[src/rtl/refresh_pkg.sv]
// Shared command codes, FSM state encodings and pin decode for the DRAM refresh command path.
package refresh_pkg;

  localparam int TMR_W = 8;

  typedef enum logic [2:0] {
    CMD_DESELECT  = 3'd0,
    CMD_NOP       = 3'd1,
    CMD_ACTIVATE  = 3'd2,
    CMD_READ      = 3'd3,
    CMD_WRITE     = 3'd4,
    CMD_PRECHARGE = 3'd5,
    CMD_REFRESH   = 3'd6,
    CMD_MODE_REG  = 3'd7
  } cmd_t;

  typedef enum logic [1:0] {
    ST_IDLE      = 2'd0,
    ST_ACTIVE    = 2'd1,
    ST_REFRESH   = 2'd2,
    ST_PRECHARGE = 2'd3
  } state_t;

  // The reserved pattern 110 decodes as NOP; callers flag it separately.
  function automatic cmd_t decode_cmd(input logic cs, input logic ras,
                                      input logic cas, input logic we);
    cmd_t c;
    if (cs) begin
      c = CMD_DESELECT;
    end else begin
      case ({ras, cas, we})
        3'b111:  c = CMD_NOP;
        3'b011:  c = CMD_ACTIVATE;
        3'b101:  c = CMD_READ;
        3'b100:  c = CMD_WRITE;
        3'b010:  c = CMD_PRECHARGE;
        3'b001:  c = CMD_REFRESH;
        3'b000:  c = CMD_MODE_REG;
        default: c = CMD_NOP;
      endcase
    end
    return c;
  endfunction

  function automatic logic is_reserved(input logic cs, input logic ras,
                                       input logic cas, input logic we);
    return !cs && ({ras, cas, we} == 3'b110);
  endfunction

endpackage

[src/rtl/dram_cmd_timer.sv]
// 8-bit loadable down-counter; done is high while the count is zero.
// Load takes priority over counting; the counter holds at zero.
module dram_cmd_timer
  import refresh_pkg::*;
(
  input  logic             clk,
  input  logic             rst_n,
  input  logic             load,
  input  logic [TMR_W-1:0] load_val,
  output logic             done
);

  logic [TMR_W-1:0] count;

  always_ff @(posedge clk) begin
    if (!rst_n) begin
      count <= '0;
    end else if (load) begin
      count <= load_val;
    end else if (count != '0) begin
      count <= count - 1'b1;
    end
  end

  assign done = (count == '0);

endmodule

[src/rtl/refresh_cmd_decoder.sv]
// DRAM command decoder with bank/refresh FSM; all outputs registered one cycle after pin sampling, no backpressure.
// Optional REFRESH_COUNT_EN adds a 16-bit wrapping count of accepted REFRESH commands.
module refresh_cmd_decoder
  import refresh_pkg::*;
#(
  parameter int unsigned T_RFC = 8,
  parameter int unsigned T_RP  = 3,
  parameter int unsigned T_RCD = 2
) (
  input  logic        clk,
  input  logic        rst_n,
  input  logic        CS,
  input  logic        RAS,
  input  logic        CAS,
  input  logic        WE,
  output logic [2:0]  cmd_code,
  output logic        cmd_valid,
  output logic        refresh_busy,
  output logic        refresh_done,
  output logic        bank_open,
  output logic        proto_err,
`ifdef REFRESH_COUNT_EN
  output logic [15:0] refresh_count,
`endif
  output logic        timing_err
);

  // Timer is loaded with N-1 so the state lasts N cycles ending on done.
  localparam logic [TMR_W-1:0] RFC_LD = TMR_W'(T_RFC - 1);
  localparam logic [TMR_W-1:0] RP_LD  = TMR_W'(T_RP - 1);
  localparam logic [TMR_W-1:0] RCD_LD = TMR_W'(T_RCD - 1);

  state_t           state;
  state_t           nxt_state;
  cmd_t             cmd;
  logic             rsv;
  logic             real_cmd;
  logic             tmr_load;
  logic [TMR_W-1:0] tmr_val;
  logic             tmr_done;
  logic             p_err;
  logic             t_err;
  logic             ref_acc;

  assign cmd      = decode_cmd(CS, RAS, CAS, WE);
  assign rsv      = is_reserved(CS, RAS, CAS, WE);
  assign real_cmd = (cmd != CMD_DESELECT) && (cmd != CMD_NOP);

  // One timer serves tRCD in ACTIVE and tRFC/tRP in the busy states;
  // those phases never overlap.
  dram_cmd_timer u_timer (
    .clk      (clk),
    .rst_n    (rst_n),
    .load     (tmr_load),
    .load_val (tmr_val),
    .done     (tmr_done)
  );

  always_comb begin
    nxt_state = state;
    tmr_load  = 1'b0;
    tmr_val   = '0;
    p_err     = rsv;
    t_err     = 1'b0;
    ref_acc   = 1'b0;
    case (state)
      ST_IDLE: begin
        case (cmd)
          CMD_REFRESH: begin
            nxt_state = ST_REFRESH;
            tmr_load  = 1'b1;
            tmr_val   = RFC_LD;
            ref_acc   = 1'b1;
          end
          CMD_ACTIVATE: begin
            nxt_state = ST_ACTIVE;
            tmr_load  = 1'b1;
            tmr_val   = RCD_LD;
          end
          CMD_READ, CMD_WRITE: p_err = 1'b1;
          default: ;
        endcase
      end
      ST_ACTIVE: begin
        case (cmd)
          CMD_PRECHARGE: begin
            nxt_state = ST_PRECHARGE;
            tmr_load  = 1'b1;
            tmr_val   = RP_LD;
          end
          CMD_REFRESH, CMD_ACTIVATE, CMD_MODE_REG: p_err = 1'b1;
          CMD_READ, CMD_WRITE: t_err = !tmr_done;
          default: ;
        endcase
      end
      default: begin
        // Busy states ignore every real command, including one in the last cycle.
        t_err = real_cmd;
        if (tmr_done) nxt_state = ST_IDLE;
      end
    endcase
  end

  always_ff @(posedge clk) begin
    if (!rst_n) begin
      state        <= ST_IDLE;
      cmd_code     <= '0;
      cmd_valid    <= 1'b0;
      refresh_busy <= 1'b0;
      refresh_done <= 1'b0;
      bank_open    <= 1'b0;
      proto_err    <= 1'b0;
      timing_err   <= 1'b0;
`ifdef REFRESH_COUNT_EN
      refresh_count <= '0;
`endif
    end else begin
      state        <= nxt_state;
      cmd_code     <= cmd;
      cmd_valid    <= real_cmd;
      refresh_busy <= (nxt_state == ST_REFRESH);
      refresh_done <= (state == ST_REFRESH) && tmr_done;
      bank_open    <= (nxt_state == ST_ACTIVE);
      proto_err    <= p_err;
      timing_err   <= t_err;
`ifdef REFRESH_COUNT_EN
      if (ref_acc) refresh_count <= refresh_count + 16'd1;
`endif
    end
  end

`ifndef REFRESH_COUNT_EN
  logic unused_ref_acc;
  assign unused_ref_acc = ref_acc;
`endif

endmodule

[config.mk]
export PLATFORM = asap7
export DESIGN_NAME = refresh_cmd_decoder
export DESIGN_NICKNAME = d
export VERILOG_FILES = /design/src/rtl/refresh_pkg.sv /design/src/rtl/dram_cmd_timer.sv /design/src/rtl/refresh_cmd_decoder.sv
export SDC_FILE = /design/constraint.sdc
export NUM_CORES = 1
export LEC_CHECK = 0
export ABC_AREA = 0
export BUFFER_PORTS_ARGS = -buffer_cell BUFx2_ASAP7_75t_R
export CELL_PAD_IN_SITES_DETAIL_PLACEMENT = 1
export CELL_PAD_IN_SITES_GLOBAL_PLACEMENT = 1
export CORE_UTILIZATION = 39
export CORNER = TC
export DETAILED_ROUTE_END_ITERATION = 8
export MAX_ROUTING_LAYER = M5
export PLACE_DENSITY_LB_ADDON = 0.1
export RECOVER_POWER = 100
export SLEW_MARGIN = 20
export SYNTH_ARGS = -nofsm -noshare
export SYNTH_HDL_FRONTEND = slang
export SYNTH_SLANG_ARGS = --single-unit
[constraint.sdc]
# times in ps, capacitances in fF
create_clock -name clk -period 201 [get_ports clk]
set_input_delay 10.05 -clock clk [delete_from_list [all_inputs] [get_ports clk]]
set_output_delay 10.05 -clock clk [all_outputs]
set_load 1 [all_outputs]
==> impl_metrics.tcl, run 1 <==
set metrics [dict create \
    drive_gt1_share_pct 50.7 \
    max_slew_margin_pct 86.6 \
    worst_path_max_delay_cell "DFFHQNx1" \
    hpwlAfterDp_um 202 \
    grt_start_max_net_pins 12 \
    violations "negative setup slack" \
    design_area_um2 18.1 \
    drt-total-wl_um 247 \
    syn_nets 114 \
    routed_via_density 5.48 \
    synth-simple-area-share_pct 26.7 \
    synth_xor_area_share_pct 3.53 \
    synth_seq_cells 19 \
    worst_hold_slack_ps 3.26 \
    timing.final.crit_share_pct 109 \
    synth_compound_area_share_pct 16.6 \
    fin_skew_ps 4.81 \
    drc 0 \
    max_freq_ghz 4.58 \
    dieArea_um2 62.6 \
    synth-adder-area-share_pct 1.93 \
    die_y_um 7.91 \
    start_kind "flip-flop" \
    crit_chain "AND4x2, AND5x2, NOR2x1, OA21x2, OA211x2" \
    die_w_um 7.91 \
    postRouteAntennaNets 0 \
    vias 1031 \
    wl_per_cell_um 1.31 \
    clock-root-buffer "BUFx2" \
    synth.cell_area_um2 13.6 \
    wl_m2_um 108 \
    power_density_mw_per_mm2 24700 \
    route.m3.wl_um 108 \
    antenna_cells 0 \
    clk_pin_slew_ps 35 \
    clk_latency_ps 47 \
    p_leak_nw 16.7 \
    period_needed_ps 218 \
    postPlaceCellArea_um2 17.1 \
    cts_max_level 1 \
    grt-ovfl-total 0 \
    cts_buffer_depth 2 \
    synth_cell_type_count 22 \
    rsz0062_at_grt "yes" \
    ios 15 \
    grt_pass1_vias 1019 \
    status "complete, but fails checks" \
    start_util_pct 40.8 \
    clock_sinks 19 \
    synth_cells 108 \
    drv_slew 0 \
    grt_pass1_wl_um 428 \
    cap_viol_max_count 0 \
    yosys_warnings 1 \
    dp_cells 177 \
    required_ps 245 \
    cp_max_fo 3 \
    grt.total_usage_pct 7.15 \
    drtPass1Iterations 2 \
    place_ws_ps -11.5 \
    worst_pin_slew_ps 42.9 \
    synth_comb_area_leader "simple AND/OR/NAND/NOR gates" \
    mostFrequentLayoutCells "BUFx3, INVx1, BUFx2" \
    fin_util_pct 54.2 \
    coreArea_um2 33.4 \
    drtIter0Drc 28 \
    syn_area_per_cell_um2 0.126 \
    cts_buffers 3 \
    final_cells 188 \
    layout_commonest_cell "BUFx3" \
    layout_setup_ws_ps -17.4 \
    max_stage_delay_ps 61 \
    finalHoldViolCount 0 \
    crit_type "reg2reg" \
    reg2reg_slack_ps -17 \
    finalSetupViolations 6 \
    fin_nets 153 \
    cp-end-kind "flip-flop" \
    cp.arrival_ps 262 \
    rows 21 \
    globalplace.congestion 0.490 \
    vdd.ir_drop.worst_mv 15.2 \
    cts_tree "done" \
    hp-class "in2reg" \
    route.m4.wl_um 21 \
    io_buffers 14 \
    synth-seq-area-share_pct 40.6 \
    syn2layout_area_growth_pct 32.7 \
]
[cell type report]
type | instances | area (um^2)
clock buffer | 4 | 0.423
tap | 42 | 1.22
multi-input combinational | 63 | 6.72
fill | 268 | 15.3
inverter | 20 | 0.875
sequential | 19 | 5.54
timing repair buffer | 40 | 3.31
[power by group]
part / leakage (nW) / total (mW) / switching (mW) / internal [mW]
clock network: 0.512 / 0.0712 / 0.0350 / 0.0362
registers: 4.24 / 0.148 / 0.0108 / 0.138
logic: 12.0 / 0.227 / 0.0840 / 0.143
total: 16.7 / 0.447 / 0.130 / 0.317
[per-stage QoR]
step | total power, mW | TNS, ps
2_1_floorplan | 0.305 | -98.5
3_3_place_gp | 0.368 | -35.4
3_5_place_dp | 0.369 | -43.7
4_1_cts | 0.441 | -51.5
5_1_grt | 0.462 | -94.4
6_report | 0.447 | -48.2
[critical path: cells and delay by family, from the launching register on]
kind	cells	cell delay, ps
DFF	1	61
and+or+nand+nor	3	94
AOI/OAI and AO/OA	2	60
[state kept, by name, indices dropped and copies added, names as in the netlist]
signal	count
bank_open	1
cmd_code	3
cmd_valid	1
proto_err	1
refresh_busy	1
refresh_done	1
state	2
timing_err	1
u_timer.count	8
[final timing paths]
path | from | to | cells after the start
max | u_timer.count[5]$_SDFFE_PN0P_ | refresh_busy$_SDFF_PN0_ | 5
min | rst_n | u_timer.count[0]$_SDFFE_PN0P_ | 3
max reg2reg | u_timer.count[5]$_SDFFE_PN0P_ | refresh_busy$_SDFF_PN0_ | 5
min reg2reg | state[1]$_SDFF_PN0_ | bank_open$_SDFF_PN0_ | 2
[cells by family after synthesis]
logic type	after synthesis
buffers and inverters	26
AOI/OAI and AO/OA	21
adders and majority gates	2
DFF	19
xor gates and xnor gates	3
and+or+nand+nor	37
[routing by layer]
metal / global-route usage (%) / part of all wire (%)
M5: 2.14 / 3.2
M7: - / 0
M2: 12.4 / 44
M6: - / 0
M4: 1.93 / 8.5
M3: 10.4 / 44
[synth_stat cells]
cell / n / area (um^2)
DFFHQNx1: 19 / 5.54
AO221x1: 1 / 0.146
AOI21x1: 3 / 0.350
NAND2x1: 5 / 0.437
OR3x1: 4 / 0.350
AND4x1: 2 / 0.204
AND3x1: 8 / 0.700
AND5x1: 3 / 0.350
XNOR2x2: 3 / 0.481
AND4x2: 2 / 0.233
OR2x4: 1 / 0.117
BUFx2: 1 / 0.0729
BUFx3: 4 / 0.350
BUFx6f: 1 / 0.146
NOR2x1: 6 / 0.525
INVx1: 20 / 0.875
OA21x2: 11 / 1.12
AND2x2: 5 / 0.437
OA211x2: 4 / 0.467
MAJx2: 2 / 0.262
AO21x1: 2 / 0.175
AND5x2: 1 / 0.292
[timing repair]
item	4_1_cts	5_1_grt
hold buffers	2	0
setup buffers	2	3
endpoints found under the setup margin	7	11
resized for setup	0	0
pin swaps	3	7
endpoints found under the hold margin	4	0
Power figures use the tool's default switching activity.
==> inputs of run 2 (changes only) <==
Settings changed: HOLD_SLACK_MARGIN set to 10.0, SETUP_SLACK_MARGIN set to 2.0.
==> run 2 against run 1 <==
  * The flow still finishes with violations (negative setup slack)
  * Via count increased by 3.2%
  * Clock power about the same
  * Register-to-register slack about the same
  * Final cell count increased by 3.2%
  * Critical path type unchanged
==> impl_metrics.tcl, run 2 (synthesis results as in run 1) <==
set metrics [dict create \
    grt-ovfl-total 0 \
    clock_sinks 19 \
    largest_reg_flops 8 \
    worst_pin_slew_ps 42.9 \
    grt_pass1_vias 1053 \
    cts_max_level 1 \
    cts_resized 0 \
    postPlaceCellArea_um2 17.1 \
    drt-total-wl_um 253 \
    drc 0 \
    regMostFlops "u_timer.count" \
    cp-end-kind "flip-flop" \
    regArea_um2 5.54 \
    start_kind "flip-flop" \
    die_w_um 7.91 \
    crit_type "reg2reg" \
    violations "negative setup slack" \
    power_density_mw_per_mm2 24500 \
    coreArea_um2 33.4 \
    fin_skew_ps 4.53 \
    design_area_um2 18.6 \
    largestRegisters "u_timer.count: 8 flops, cmd_code: 3 flops, state: 2 flops" \
    cp.arrival_ps 262 \
    drtPass1Iterations 2 \
    cp_top_family "simple AND/OR/NAND/NOR gates" \
    routed_via_density 5.48 \
    die_y_um 7.91 \
    start_util_pct 40.8 \
    syn2layout_area_growth_pct 36.2 \
    postRouteAntennaNets 0 \
    dieArea_um2 62.6 \
    grt_start_max_net_pins 12 \
    cts_buffers 3 \
    clock-root-buffer "BUFx2" \
    final_cells 194 \
    max_stage_delay_ps 61 \
    finalSetupViolations 6 \
    fin_util_pct 55.6 \
    clk_latency_ps 46 \
    fin_nets 159 \
    fill_cells 274 \
    max_freq_ghz 4.57 \
    globalplace.congestion 0.490 \
    multi_input_area_um2 6.72 \
    setup-tns-final_ps -48.7 \
    grt.total_usage_pct 7.30 \
    finalHoldViolCount 0 \
    io_buffers 14 \
    drtIter0Drc 22 \
    hpwlAfterDp_um 202 \
    antenna_cells 0 \
    rsz0062_at_grt "yes" \
    worst_hold_slack_ps 12.3 \
    max_slew_margin_pct 86.6 \
    p_leak_nw 17.4 \
    vias 1064 \
    required_ps 245 \
    layout_setup_ws_ps -17.7 \
    cts_buffer_depth 2 \
    cp_max_fo 3 \
    wl_per_cell_um 1.30 \
    route.m3.wl_um 114 \
    mostFrequentLayoutCells "BUFx2, BUFx3, INVx1" \
    vdd.ir_drop.worst_mv 14.9 \
    drv_slew 0 \
    critPathBufInv 0 \
    drive_gt1_share_pct 52.6 \
    ios 15 \
    grt_pass1_wl_um 433 \
    worst_path_max_delay_cell "DFFHQNx1" \
    dp_cells 177 \
    rows 21 \
    wl_m2_um 107 \
    status "complete, but fails checks" \
    cap_viol_max_count 0 \
    crit_chain "AND4x2, AND5x2, NOR2x1, OA21x2, OA211x2" \
    hp-class "in2reg" \
    clk_pin_slew_ps 34 \
    cts_tree "done" \
    period_needed_ps 219 \
    route.m4.wl_um 23 \
    timing.final.crit_share_pct 109 \
]
run 2: cell types whose count changed in the layout (fill, tap and decap cells not counted), sizes merged:
cell	previous run	this run
BUF	44	50
run 2: per-stage QoR:
stage | total power [mW] | worst slack (ps)
after floorplan | 0.305 | -25.0
after global placement | 0.368 | -11.6
after detailed placement | 0.369 | -11.5
after CTS | 0.449 | -17.8
after global routing | 0.470 | -22.4
final | 0.454 | -17.7
run 2: cell type report:
| cell class | instances | share of cell area [%] |
|---|---|---|
| Sequential cell | 19 | 29.9 |
| Timing Repair Buffer | 46 | 20.3 |
| Inverter | 20 | 4.71 |
| Multi-Input combinational cell | 63 | 36.2 |
| Tap cell | 42 | 6.60 |
| Clock buffer | 4 | 2.28 |
run 2: worst min-delay path, stage by stage:
cell     delay, ps
BUFx2           22
NAND2x1         11
OA211x2         31
run 2: what timing repair did:
| item | in CTS | in global routing |
|---|---|---|
| hold buffers | 6 | 0 |
| endpoints found under the hold margin | 12 | 0 |
| pin swaps | 4 | 6 |
| setup buffers | 4 | 3 |
| setup endpoints to repair | 8 | 13 |
run 2: worst paths after layout:
path / from / to / slack (ps) / cells after the start
setup / recovery: u_timer.count[5]$_SDFFE_PN0P_ / refresh_busy$_SDFF_PN0_ / -18 / 5
hold / removal: WE / refresh_busy$_SDFF_PN0_ / 12 / 3
setup reg to reg: u_timer.count[5]$_SDFFE_PN0P_ / refresh_busy$_SDFF_PN0_ / -18 / 5
hold reg to reg: state[1]$_SDFF_PN0_ / bank_open$_SDFF_PN0_ / 75 / 2
run 2: metal layers:
| layer | up-vias | global-route usage, % | part of all wire [%] |
|---|---|---|---|
| M7 | - | - | 0 |
| M6 | 0 | - | 0 |
| M5 | 0 | 2.14 | 3.2 |
| M4 | 11 | 2.07 | 9.1 |
| M3 | 43 | 10.6 | 45 |
| M2 | 564 | 12.6 | 42 |
| M1 | 446 | - | - |
run 2: where the power goes:
group | switching [mW] | total, mW | internal, mW | leakage, nW
clock network | 0.0350 | 0.0712 | 0.0362 | 0.512
registers | 0.0108 | 0.148 | 0.138 | 4.24
logic | 0.0855 | 0.235 | 0.149 | 12.6
total | 0.131 | 0.454 | 0.323 | 17.4
